--- config.mk ---
export PLATFORM = asap7
export DESIGN_NAME = irq_priority_controller
export DESIGN_NICKNAME = d
export VERILOG_FILES = /design/src/rtl/irq_pkg.sv /design/src/rtl/prio_enc_lsb.sv /design/src/rtl/irq_priority_controller.sv
export SDC_FILE = /design/constraint.sdc
export NUM_CORES = 1
export LEC_CHECK = 0
export BUFFER_PORTS_ARGS = -buffer_cell BUFx2_ASAP7_75t_R
export CAP_MARGIN = 20
export CORE_AREA = 3 3 9.9 11.4
export CORNER = WC
export DETAILED_ROUTE_END_ITERATION = 12
export DIE_AREA = 0 0 12.9 14.4
export PLACE_DENSITY = 0.67
export SLEW_MARGIN = 20
export SYNTH_ARGS = -nofsm -noshare
export SYNTH_HDL_FRONTEND = slang
export SYNTH_SLANG_ARGS = --single-unit
--- constraint.sdc ---
# times in ps, capacitances in fF
create_clock -name clk -period 600 [get_ports clk]
set_input_delay 180 -clock clk [delete_from_list [all_inputs] [get_ports clk]]
set_output_delay 180 -clock clk [all_outputs]
set_load 2 [all_outputs]
--- src/rtl/irq_pkg.sv ---
// Shared definitions for the interrupt priority controller: default width,
// code-width helper and the presentation FSM states.
package irq_pkg;

  localparam int N_DEFAULT = 8;

  function automatic int code_w(input int n);
    return (n <= 2) ? 1 : $clog2(n);
  endfunction

  typedef enum logic {
    IDLE    = 1'b0,
    PRESENT = 1'b1
  } irq_state_e;

endpackage

--- src/rtl/prio_enc_lsb.sv ---
// Lowest-index-first priority encoder; an all-zero input gives code 0 and
// any_valid_o 0.
module prio_enc_lsb #(
  parameter int N      = 8,
  parameter int CODE_W = 3
) (
  input  logic [N-1:0]      vec_i,
  output logic [CODE_W-1:0] code_o,
  output logic              any_valid_o
);

  always_comb begin
    code_o      = '0;
    any_valid_o = |vec_i;
    // Scanning downward lets the lowest set index overwrite last.
    for (int i = N - 1; i >= 0; i--) begin
      if (vec_i[i]) code_o = CODE_W'(i);
    end
  end

endmodule

--- src/rtl/irq_priority_controller.sv ---
// Latches request events as pending bits and presents the highest-priority
// (lowest-index) unmasked one on a registered valid/ready handshake.
module irq_priority_controller
  import irq_pkg::*;
#(
  parameter int N         = N_DEFAULT,
  parameter int CODE_W    = code_w(N),
  parameter int EDGE_MODE = 1
) (
  input  logic              clk,
  input  logic              rst_n,
  input  logic [N-1:0]      req_i,
  input  logic [N-1:0]      mask_i,
  output logic [CODE_W-1:0] code_o,
  output logic              valid_o,
  input  logic              ready_i,
  output logic [N-1:0]      overrun_o,
  input  logic              ovr_clr_i
);

  localparam logic [N-1:0] ONE = {{(N-1){1'b0}}, 1'b1};

  irq_state_e        state_q, state_d;
  logic [N-1:0]      req_d_q, pend_q, pend_d, ovr_q, ovr_d;
  logic [N-1:0]      evt, clr, hold, elig, code_oh;
  logic [CODE_W-1:0] code_q, code_d, enc_code;
  logic              valid_q, valid_d, enc_any, accept;

  always_comb begin
    evt     = (EDGE_MODE != 0) ? (req_i & ~req_d_q) : req_i;
    code_oh = ONE << code_q;
    accept  = valid_q & ready_i;
    clr     = accept ? code_oh : '0;
    pend_d  = (pend_q & ~clr) | evt;
    ovr_d   = (ovr_q & ~{N{ovr_clr_i}}) | (evt & pend_q & ~clr);
    hold    = (state_q == PRESENT && !accept) ? code_oh : '0;
    // From IDLE a fresh event is presented one edge after it turns pending;
    // after an acceptance the updated pending set is arbitrated directly.
    elig    = ((state_q == IDLE) ? pend_q : pend_d) & ~mask_i & ~hold;
  end

  prio_enc_lsb #(
    .N      (N),
    .CODE_W (CODE_W)
  ) u_enc (
    .vec_i       (elig),
    .code_o      (enc_code),
    .any_valid_o (enc_any)
  );

  always_comb begin
    state_d = state_q;
    code_d  = code_q;
    valid_d = valid_q;
    unique case (state_q)
      IDLE: begin
        valid_d = 1'b0;
        if (enc_any) begin
          code_d  = enc_code;
          valid_d = 1'b1;
          state_d = PRESENT;
        end
      end
      PRESENT: begin
        valid_d = 1'b1;
        if (accept) begin
          if (enc_any) begin
            code_d = enc_code;
          end else begin
            valid_d = 1'b0;
            state_d = IDLE;
          end
        end
      end
      default: begin
        valid_d = 1'b0;
        state_d = IDLE;
      end
    endcase
  end

  always_ff @(posedge clk or negedge rst_n) begin
    if (!rst_n) begin
      state_q <= IDLE;
      req_d_q <= '0;
      pend_q  <= '0;
      ovr_q   <= '0;
      code_q  <= '0;
      valid_q <= 1'b0;
    end else begin
      state_q <= state_d;
      req_d_q <= req_i;
      pend_q  <= pend_d;
      ovr_q   <= ovr_d;
      code_q  <= code_d;
      valid_q <= valid_d;
    end
  end

  assign code_o    = code_q;
  assign valid_o   = valid_q;
  assign overrun_o = ovr_q;

endmodule

Word-level counts from Yosys, hierarchy flattened
Index checks and enable logic that the tools add are counted.
{"block": "op_classes", "reduce_logical": 3, "shifts": 1, "eq_ne": 1, "bitwise": 16, "muxes": 17}
{"op": "8-bit AND", "n": 7}
{"op": "8-bit NOT", "n": 5}
{"op": "3-bit 2-to-1 mux", "n": 10}
{"op": "8-bit 2-to-1 mux", "n": 3}
{"op": "8-bit bitwise OR", "n": 2}
{"op": "8-bit OR reduction", "n": 1}
{"op": "1-bit by 3-bit left shift with 8-bit output, first input constant", "n": 1}
{"op": "3-bit one-hot mux with 2 select lines", "n": 1}
{"op": "1-bit 2-to-1 mux", "n": 2}
{"op": "2-bit by 1-bit != test with 1-bit output, second input constant", "n": 1}
{"op": "1-bit one-hot mux with 2 select lines", "n": 1}
{"op": "1-bit AND", "n": 1}
{"op": "1-bit logical AND", "n": 1}
{"op": "1-bit zero test", "n": 1}
{"op": "1-bit NOT", "n": 1}
{"block": "word_totals", "register_bits": 28, "out_inout_bits": 12, "elab_cells": 43, "input_bits": 20}

Depth between registers and ports, before layout
Gate-level depths: netlist (run 1).
{"block": "logic_depth", "ltp_word": 19, "ltp_mapped": 9, "ltp_nobuf": 7}

Modules after synthesis
A second synthesis (run 1) with hierarchy kept.
{"block": "unflattened", "hier_cells": 141, "area_unflattened_um2": 22.074}
{"mod": "irq_priority_controller", "seq_area_each_um2": 10.614, "instances": 1, "area_per_inst_um2": 20.645, "cells_each": 124}
{"mod": "prio_enc_lsb", "seq_area_each_um2": 0.000, "instances": 1, "area_per_inst_um2": 1.429, "cells_each": 17}

Worst setup path after synthesis (run 1)
Ideal clock, no wire load.
{"block": "synth_path", "path_kind": "input to register", "startpoint": "input port ready_i", "endpoint": "register code_q[0] (netlist: code_o[0])", "slack_ps": 96.0, "required_ps": 565.8, "n_path_buf": 0, "stages": 7, "arrival_time_ps": 469.7, "setup_ps": 34.2, "path_cell_list": "INVx1 -> AND5x1 -> OR4x1 -> AND4x2 -> AO32x1 -> NAND2x1 -> OA21x2"}
{"block": "synth_via", "elab_chain_len": 19, "elab_cells_between_ends": 25, "classes_between": "1 x eq/ne; 14 x mux; 7 x bitwise; 3 x reduce/logical"}
{"element": "start, declared", "line": "irq_priority_controller.sv:16", "source": "input logic ready_i,"}
{"element": "1-bit AND (*)", "line": "irq_priority_controller.sv:32", "source": "accept = valid_q & ready_i;"}
{"element": "8-bit 2-to-1 mux", "line": "irq_priority_controller.sv:33", "source": "clr = accept ? code_oh : '0;"}
{"element": "8-bit NOT", "line": "irq_priority_controller.sv:34", "source": "pend_d = (pend_q & ~clr) | evt;"}
{"element": "8-bit AND", "line": "irq_priority_controller.sv:34"}
{"element": "8-bit bitwise OR", "line": "irq_priority_controller.sv:34"}
{"element": "8-bit 2-to-1 mux", "line": "irq_priority_controller.sv:39", "source": "elig = ((state_q == IDLE) ? pend_q : pend_d) & ~mask_i & ~hold;"}
{"element": "8-bit AND (2 in series)", "line": "irq_priority_controller.sv:39"}
{"element": "3-bit 2-to-1 mux (8 in series)", "line": "prio_enc_lsb.sv:17", "source": "if (vec_i[i]) code_o = CODE_W'(i);"}
{"element": "3-bit 2-to-1 mux", "line": "irq_priority_controller.sv:58, irq_priority_controller.sv:67"}
{"element": "3-bit 2-to-1 mux", "line": "irq_priority_controller.sv:66", "source": "if (accept) begin"}
{"element": "3-bit one-hot mux with 2 select lines", "line": "irq_priority_controller.sv:55", "source": "unique case (state_q)"}
{"element": "end signal, assigned", "line": "irq_priority_controller.sv:95", "source": "code_q <= code_d;"}
{"element": "end, declared", "line": "irq_priority_controller.sv:26", "source": "logic [CODE_W-1:0] code_q, code_d, enc_code;"}
Every way passes the cells marked *; elsewhere a longest branch is shown, timed or not. The select of a mux whose other input is x is not followed.
A chain may end at the register's enable or synchronous reset.

Final worst setup path (run 1)
{"block": "layout_path", "startpoint": "register valid_q (netlist: valid_o)", "endpoint": "register code_q[0] (netlist: code_o[0])"}
{"block": "layout_via", "elab_chain_len": 19, "elab_cells_between_ends": 26, "classes_between": "1 x eq/ne; 14 x mux; 8 x bitwise; 3 x reduce/logical"}
{"element": "start, declared", "line": "irq_priority_controller.sv:27", "source": "logic valid_q, valid_d, enc_any, accept;"}
{"element": "start signal, assigned", "line": "irq_priority_controller.sv:96", "source": "valid_q <= valid_d;"}
{"element": "1-bit AND", "line": "irq_priority_controller.sv:32"}
{"element": "8-bit 2-to-1 mux", "line": "irq_priority_controller.sv:33"}
{"element": "8-bit NOT", "line": "irq_priority_controller.sv:34"}
{"element": "8-bit AND", "line": "irq_priority_controller.sv:34"}
{"element": "8-bit bitwise OR", "line": "irq_priority_controller.sv:34"}
{"element": "8-bit 2-to-1 mux", "line": "irq_priority_controller.sv:39"}
{"element": "8-bit AND (2 in series)", "line": "irq_priority_controller.sv:39"}
{"element": "3-bit 2-to-1 mux (8 in series)", "line": "prio_enc_lsb.sv:17"}
{"element": "3-bit 2-to-1 mux", "line": "irq_priority_controller.sv:58, irq_priority_controller.sv:67"}
{"element": "3-bit 2-to-1 mux", "line": "irq_priority_controller.sv:66"}
{"element": "3-bit one-hot mux with 2 select lines", "line": "irq_priority_controller.sv:55"}
Several ways; a longest one is shown, not always the timed one. The select of a mux whose other input is x is not followed.

==> key figures, run 1 <==
Run status
  • Outcome: complete, no violations

Timing
  • Post-route setup TNS: 0 ps
  • Max Slew Vio Count: 0
  • Final Skew: 8.05 ps
  • Max Clk Rate: about 1.8 GHz
  • Setup violators final: 0
  • Tcrit/Tclk final: 0.921
  • Setup ws final: 47.3 ps
  • Rel. slew slack: 0.427
  • RSZ-0062 raised after global routing: no
  • Hold Fails Final Rpt: 0
  • Worst slew pin tran: roughly 180 ps
  • Minimum clock period: 553 ps

Finish
  • Most frequent cells in the layout: BUFx2 (36), DFFASRHQNx1 (28), TIEHIx1 (28)
  • Most common cell after layout, fill and taps aside: BUFx2
  • Fill count: between 300 and 400
  • Antenna Cells: 0
  • Layout cell share with drive strength beyond 1: 0.300
  • Synthesis-to-finish area growth: 20.4%
  • NumNets Final: approximately 220

Clock network
  • Buffer depth of the longest clock path: 2
  • Max H-tree Level: 1
  • Clock insertion delay at the later pin of the skew report: 76 ps
  • Hold_buf cts: 0
  • Clock-pin slew on the worst setup and hold paths: 69 ps
  • Cts bufs inserted: 3
  • Post-CTS Setup Bufs: 0
  • Cts repair resizes: 0
  • Clock Tree Root: BUFx2
  • CTS tree: built
  • Sink Count: 28

Floorplan
  • Num rows: 30
  • Die width: around 13 um
  • Height of the die: about 14 um
  • Die area: 186 um2
  • Core area: 55.5 um2
  • IO Pins: 32
  • Initial Utilization: 0.401

Synthesis
  • Post-synth top flop: DFFASRHQNx1
  • Adder-Cell Fraction of Synth Area: 0
  • Cell count after synthesis: roughly 150
  • Distinct cells, synth: 32
  • Synthesized area: between 20 and 25 um2
  • Syn_area_per_cell: between 0.15 and 0.2 um2
  • #FFs+latches synth: 28
  • Compound-gate portion of the synthesized area: 0.246
  • Post-synthesis simple-gate area fraction: 0.186
  • Post-synthesis sequential area ratio: 0.476
  • Xor/xnor share of the synthesized area: 0
  • Ys async rst share: 1.00
  • Largest family of logic cells by synthesized area: compound AO/OA/AOI/OAI gates
  • Synth Warn #: 1

Drt
  • Residual DRC: 0
  • Pre-Repair DR Iteration Count: 4
  • Number of vias per cell: a little over 6
  • Post-route ant nets: 0
  • Drt initial violations: 46
  • DR vias: 1572
  • WL per Instance: 1.84 um
  • Total wire length: 479 um

Power
  • NetSw: 46.5 uW
  • PD cells: 4800 nW/um2
  • Sw Ratio: 0.361
  • Peak VDD IR: 934 uV
  • Combinational Power Share: 0.394
  • Flop pwr share: 0.446
  • Internal: 81.9 uW
  • Power Total: 129 uW
  • Clock power frac: 0.161
  • Leak: 0.219 uW

Setup path
  • CP Class: flip-flop to flip-flop
  • Reg2reg start: valid_o$_DFF_PN0_
  • Crit path from: valid_o$_DFF_PN0_
  • Peak fanout along the critical path: 9
  • Worst EP required: around 660 ps
  • Cell Chain, Critical Path: BUFx2 -> AOI21x1 -> AO32x1 -> AO221x1 -> AND2x2 -> AO32x1 -> NAND2x1 -> OA21x2
  • Crit path capture type: flip-flop
  • Top cell by count, worst path: AO32x1
  • Crit path launch type: flip-flop
  • Slowest CP cell: DFFASRHQNx1
  • CP arrival: 611 ps
  • Max stage delay on crit path: ~160 ps
  • Worst Path Buf+Inv: 1
  • Top delay family on crit path: compound AO/OA/AOI/OAI gates

Placement
  • Pre-CTS setup slack: 25.1 ps
  • I/O Buffers: 31
  • DP HPWL: 397 um
  • Routability congestion estimate: around 0.53

Global route
  • Number of global-route vias before repair: about 1600
  • Grt total ovfl: 0
  • First-pass GRT wire length: 782 um
  • Largest net degree at the start of global routing: 29
  • Total track usage: 0.0323

Min path
  • Worst Hold Class: flip-flop to flip-flop
  • Min-delay src: overrun_o[0]$_DFF_PN0_

Flow run
  • Max-Cap Viols: 0
## path summary, 6_finish.rpt
path                                          endpoint  slack (ps)  cells after the start
worst max register to register   code_o[0]$_DFFE_PN0P_          47                      8
worst min-delay path            overrun_o[0]$_DFF_PN0_          80                      1
worst min register to register  overrun_o[0]$_DFF_PN0_          80                      1
min in group asynchronous       overrun_o[0]$_DFF_PN0_         122                      1
worst max-delay path             code_o[0]$_DFFE_PN0P_          47                      8
max in group asynchronous          pend_q[4]$_DFF_PN0_         430                      1
## flip-flops by register name, indices dropped and copies added (netlist names)
name / cells
overrun_o: 8
pend_q: 8
req_d_q: 8
code_o: 3
valid_o: 1
## through the flow
stage	util	hold slack (ps)	area (um2)	std cells
4_1_cts	0.483	80.6	26.8	260
2_1_floorplan	-	77.6	23.5	173
5_1_grt	0.483	82.0	26.8	260
3_5_place_dp	0.476	83.2	26.4	256
6_report	0.483	79.7	26.8	260
3_3_place_gp	0.476	81.3	26.4	256
## power groups by stage
stage               registers, uW  logic, uW  clock network, uW
floorplan                    53.9       46.5                  0
global placement             58.3       50.9                  0
detailed placement           58.6       51.1                  0
CTS                          57.4       51.2               21.2
global route                 58.0       54.2               22.3
finish                       57.3       50.6               20.7
## Yosys cell counts, types with 2 or more instances
cell type / number / area (um2)
OR4x1: 3 / 0.306
OA211x2: 2 / 0.233
OR2x2: 4 / 0.350
AND2x2: 6 / 0.525
BUFx6f: 3 / 0.437
AO32x1: 8 / 0.933
OAI22x1: 5 / 0.729
DFFASRHQNx1: 28 / 10.6
INVx1: 15 / 0.656
BUFx2: 4 / 0.292
OA21x2: 6 / 0.612
OAI21x1: 2 / 0.233
AND5x1: 4 / 0.467
AO221x1: 3 / 0.437
AND3x1: 3 / 0.262
AOI21x1: 8 / 0.933
NAND2x1: 15 / 1.31
AO21x1: 11 / 0.962
AO22x1: 2 / 0.262
NOR2x1: 2 / 0.175
## layer usage
metal,track usage,vias to the layer above,wire (um)
M5,0.0132,0,26
M1,-,595,-
M3,0.0592,84,218
M7,0,-,0
M6,0,0,0
M2,0.0630,874,160
M4,0.0238,19,73
## logic make-up after synthesis
logic type,Yosys count
AO/OA/AOI/OAI,48
AND/OR/NAND/NOR,42
flip-flops,28
buffers and inverters,27
other,1
## final cells by class
type | instances | area, um2 | share of cell area
Clock buffer | 4 | 0.394 | 0.0147
Inverter | 17 | 0.802 | 0.0299
Multi-Input combinational cell | 90 | 9.62 | 0.359
Sequential cell | 28 | 10.6 | 0.396
Tap cell | 60 | 1.75 | 0.0653
Tie cell | 28 | 1.22 | 0.0457
Timing Repair Buffer | 33 | 2.41 | 0.0897
Note: power is estimated with default switching activity, not from simulation.
==> run 2: changes to the inputs <==
CORE_AREA = 3 3 10.4 12.1   (was 3 3 9.9 11.4)
DIE_AREA = 0 0 13.4 15.1   (was 0 0 12.9 14.4)
PLACE_DENSITY = 0.6   (was 0.67)
==> key figures, run 2 (synthesized netlist as in run 1, its figures left out) <==
Run status
  • Outcome: complete, no violations

Global route
  • First-pass GRT wire length: 793 um
  • Total track usage: 0.0305
  • Largest net degree at the start of global routing: 29
  • Number of global-route vias before repair: 1543
  • Grt total ovfl: 0

Finish
  • Layout cell share with drive strength beyond 1: 0.307
  • NumNets Final: 223
  • Most frequent cells in the layout: BUFx2 (37), DFFASRHQNx1 (28), TIEHIx1 (28)
  • Synthesis-to-finish area growth: 21.6%
  • Most common cell after layout, fill and taps aside: BUFx2
  • Fill count: between 300 and 400
  • Antenna Cells: 0

Flow run
  • Max-Cap Viols: 0

Setup path
  • Reg2Reg Setup Slack: 79 ps
  • Crit path from: code_o[1]$_DFFE_PN0P_
  • CP arrival: 341 ps
  • Reg2reg start: valid_o$_DFF_PN0_
  • Worst reg2reg path endpoint: code_o[1]$_DFFE_PN0P_
  • Peak fanout along the critical path: 9
  • FF-to-FF path depth: 8
  • CP Class: flip-flop to output pin
  • Worst EP required: 420 ps
  • Crit path capture type: output pin
  • Crit path launch type: flip-flop

Drt
  • DR vias: 1568
  • Total wire length: 490 um
  • Post-route ant nets: 0
  • Residual DRC: 0
  • Drt initial violations: 30
  • Pre-Repair DR Iteration Count: 2
  • WL per Instance: 1.84 um
  • Number of vias per cell: approximately 6

Min path
  • Hold Crit Depth: 1
  • Worst Hold Class: flip-flop to flip-flop
  • Min-delay src: overrun_o[2]$_DFF_PN0_
  • Sink of the worst hold path: overrun_o[2]$_DFF_PN0_

Timing
  • Final Skew: approximately 10 ps
  • Max Clk Rate: around 1.9 GHz
  • Rel. slew slack: 0.404
  • Tcrit/Tclk final: 0.869
  • RSZ-0062 raised after global routing: no
  • Minimum clock period: between 500 and 600 ps
  • Max Slew Vio Count: 0
  • Hold_ws: 78.3 ps
  • Post-route setup TNS: 0 ps
  • Hold Fails Final Rpt: 0
  • Setup violators final: 0
  • Worst slew pin tran: around 190 ps

Power
  • Peak VDD IR: 1120 uV
  • Leak: 0.223 uW
  • PD cells: 4780 nW/um2

Clock network
  • CTS tree: built
  • Cts repair resizes: 0
  • Clock insertion delay at the later pin of the skew report: just under 80 ps
  • Clock-pin slew on the worst setup and hold paths: between 70 and 80 ps
  • Hold_buf cts: 0
  • Buffer depth of the longest clock path: 2
  • Sink Count: 28
  • Clock Tree Root: BUFx2
  • Cts bufs inserted: 3
  • Post-CTS Setup Bufs: 0
  • Max H-tree Level: 1

Floorplan
  • Initial Utilization: 0.351
  • Num rows: 32
  • Height of the die: around 15 um
  • IO Pins: 32
  • Core area: around 63 um2
  • Die area: 202 um2
  • Die width: approximately 13 um

Placement
  • DP HPWL: 410 um
  • Routability congestion estimate: 0.491
  • I/O Buffers: 31
==> run 2: report_power, final <==
group	total [uW]	internal [uW]	switching, uW	leakage [uW]
combinational	52.5	25.7	26.7	0.145
sequential	55.9	48.1	7.75	0.0721
clock	20.9	8.45	12.5	0.00613
==> run 2: how the worst max path moves through the flow <==
stage               slack (ps)               endpoint
global route                57              code_o[1]
floorplan                   96  code_o[0]$_DFFE_PN0P_
detailed placement          27  code_o[0]$_DFFE_PN0P_
finish                      79              code_o[1]
CTS                         71              code_o[1]
global placement            32  code_o[1]$_DFFE_PN0P_
==> run 2: final cells by class <==
type | count | area, um2 | area share
Multi-Input combinational cell | 90 | 9.62 | 0.355
Inverter | 17 | 0.802 | 0.0296
Clock buffer | 4 | 0.394 | 0.0145
Timing Repair Buffer | 35 | 2.57 | 0.0947
Tie cell | 28 | 1.22 | 0.0452
Tap cell | 64 | 1.87 | 0.0689
Sequential cell | 28 | 10.6 | 0.392
==> run 2: metal layers <==
metal / global-route usage / wire, um
M2: 0.0550 / 163
M3: 0.0590 / 229
M4: 0.0197 / 60
M5: 0.0158 / 36
M6: 0 / 0
M7: 0 / 0
==> run 2: metrics by stage <==
| step | area, um2 | utilization | power, uW | cells | setup slack (ps) |
|---|---|---|---|---|---|
| after floorplan | 23.5 | - | 100 | 173 | 96.0 |
| after global placement | 26.7 | 0.421 | 110 | 262 | 31.8 |
| after detailed placement | 26.7 | 0.421 | 110 | 262 | 26.7 |
| after CTS | 27.1 | 0.427 | 131 | 266 | 70.7 |
| after global routing | 27.1 | 0.427 | 136 | 266 | 57.2 |
| final | 27.1 | 0.427 | 129 | 266 | 78.8 |
==> run 2: critical path: stages (launching register included) <==
cell and delay (ps):
DFFASRHQNx1 136, BUFx2 66, INVx1 26, BUFx2 36
==> run 3: changes to the inputs <==
CTS_BUF_LIST = BUFx8_ASAP7_75t_R   (was default)
==> key figures, run 3 (synthesized netlist as in run 1, its figures left out) <==
Global route
  • Number of global-route vias before repair: 1537
  • Total track usage: 0.0308
  • First-pass GRT wire length: 789 um
  • Largest net degree at the start of global routing: 29
  • Grt total ovfl: 0

Clock network
  • CTS tree: built
  • Clock insertion delay at the later pin of the skew report: 67 ps
  • Clock Tree Root: BUFx8
  • Hold_buf cts: 0
  • Max H-tree Level: 1
  • Sink Count: 28
  • Clock-pin slew on the worst setup and hold paths: roughly 28 ps
  • Buffer depth of the longest clock path: 2
  • Post-CTS Setup Bufs: 0
  • Cts repair resizes: 0
  • Cts bufs inserted: 3

Timing
  • Setup ws final: 82.5 ps
  • Post-route setup TNS: 0 ps
  • Final Skew: 4.16 ps
  • Setup violators final: 0
  • Max Slew Vio Count: 0
  • Tcrit/Tclk final: 0.863
  • Max Clk Rate: about 1.9 GHz
  • RSZ-0062 raised after global routing: no
  • Rel. slew slack: 0.405
  • Minimum clock period: 518 ps
  • Hold_ws: between 80 and 90 ps
  • Worst slew pin tran: 190 ps
  • Hold Fails Final Rpt: 0

Power
  • Leak: 0.231 uW
  • Peak VDD IR: between 1000 and 1500 uV
  • PD cells: about 5000 nW/um2

Finish
  • Synthesis-to-finish area growth: 23.0%
  • NumNets Final: approximately 220
  • Layout cell share with drive strength beyond 1: 0.307
  • Antenna Cells: 0
  • Final core utilization: 0.432
  • Most frequent cells in the layout: BUFx2 (34), DFFASRHQNx1 (28), TIEHIx1 (28)
  • Fill count: 336
  • Most common cell after layout, fill and taps aside: BUFx2
  • Fin area: between 20 and 30 um2

Setup path
  • Crit path from: valid_o$_DFF_PN0_
  • Max stage delay on crit path: roughly 150 ps
  • Cell Chain, Critical Path: BUFx3 -> AOI21x1 -> AO32x1 -> AO221x1 -> AND2x2 -> AO32x1 -> NAND2x1 -> OA21x2
  • Reg2reg start: valid_o$_DFF_PN0_
  • Reg2Reg Setup Slack: between 80 and 90 ps
  • Crit path capture type: flip-flop
  • Worst reg2reg path endpoint: code_o[1]$_DFFE_PN0P_
  • Worst EP required: 640 ps
  • Crit path launch type: flip-flop
  • Peak fanout along the critical path: 8
  • CP Class: flip-flop to flip-flop
  • Slowest CP cell: DFFASRHQNx1
  • Top cell by count, worst path: AO32x1
  • FF-to-FF path depth: 8
  • Worst setup path end: code_o[1]$_DFFE_PN0P_
  • CP arrival: 558 ps

Run status
  • Outcome: complete, no violations

Min path
  • Worst Hold Class: flip-flop to flip-flop
  • Hold Crit Depth: 1

Drt
  • Drt initial violations: 35
  • Pre-Repair DR Iteration Count: 4
  • Residual DRC: 0
  • DR vias: roughly 1600
  • Number of vias per cell: 5.85
  • Post-route ant nets: 0
  • WL per Instance: 1.86 um
  • Total wire length: 496 um

Floorplan
  • Initial Utilization: 0.351
  • Core area: approximately 63 um2
  • Num rows: 32
  • Die width: about 13 um
  • Height of the die: 15.1 um
  • Die area: 202 um2
  • IO Pins: 32

Placement
  • Routability congestion estimate: 0.491
  • Pre-CTS setup slack: 26.7 ps
  • I/O Buffers: 31
  • DP Area: 26.7 um2
  • DP HPWL: 410 um

Flow run
  • Max-Cap Viols: 0
-- run 3: how the worst min path moves through the flow --
stage,to,start
after CTS,overrun_o[2]$_DFF_PN0_,overrun_o[2]$_DFF_PN0_
after global placement,overrun_o[2]$_DFF_PN0_,overrun_o[2]$_DFF_PN0_
after detailed placement,overrun_o[2]$_DFF_PN0_,overrun_o[2]$_DFF_PN0_
final,overrun_o[2]$_DFF_PN0_,overrun_o[2]$_DFF_PN0_
after global routing,overrun_o[2]$_DFF_PN0_,overrun_o[2]$_DFF_PN0_
after floorplan,overrun_o[0]$_DFF_PN0_,overrun_o[0]$_DFF_PN0_
-- run 3: per-layer routing --
layer | up-vias | global-route usage | wire length [um]
M1 | 599 | - | -
M2 | 852 | 0.0543 | 159
M3 | 84 | 0.0584 | 228
M4 | 22 | 0.0209 | 68
M5 | 0 | 0.0182 | 39
M6 | 0 | 0 | 0
M7 | - | 0 | 0
-- run 3: critical path, delay by kind of cell, from the launching register on --
family / cells / cell delay, ps
compound gates: 5 / 214
flops: 1 / 145
buf+inv: 1 / 69
simple gates: 2 / 61
-- run 3: through the flow --
stage,std cells,total power (uW)
final,266,140
after CTS,266,141
after global routing,266,146
after global placement,262,110
after detailed placement,262,110
after floorplan,173,100
-- run 3: where the power goes --
| group | switching, uW | total (uW) | leakage (uW) | internal [uW] |
|---|---|---|---|---|
| registers | 7.78 | 56.3 | 0.0721 | 48.4 |
| clock network | 13.2 | 30.9 | 0.0132 | 17.7 |
| logic | 26.6 | 52.5 | 0.145 | 25.7 |
-- run 3: final cells by class --
class                           instances  area (um2)  share of cell area
Multi-Input combinational cell         90        9.62               0.351
Tap cell                               64        1.87              0.0681
Tie cell                               28        1.22              0.0447
Sequential cell                        28        10.6               0.387
Timing Repair Buffer                   35        2.57              0.0937
Clock buffer                            4       0.700              0.0255
Inverter                               17       0.802              0.0293
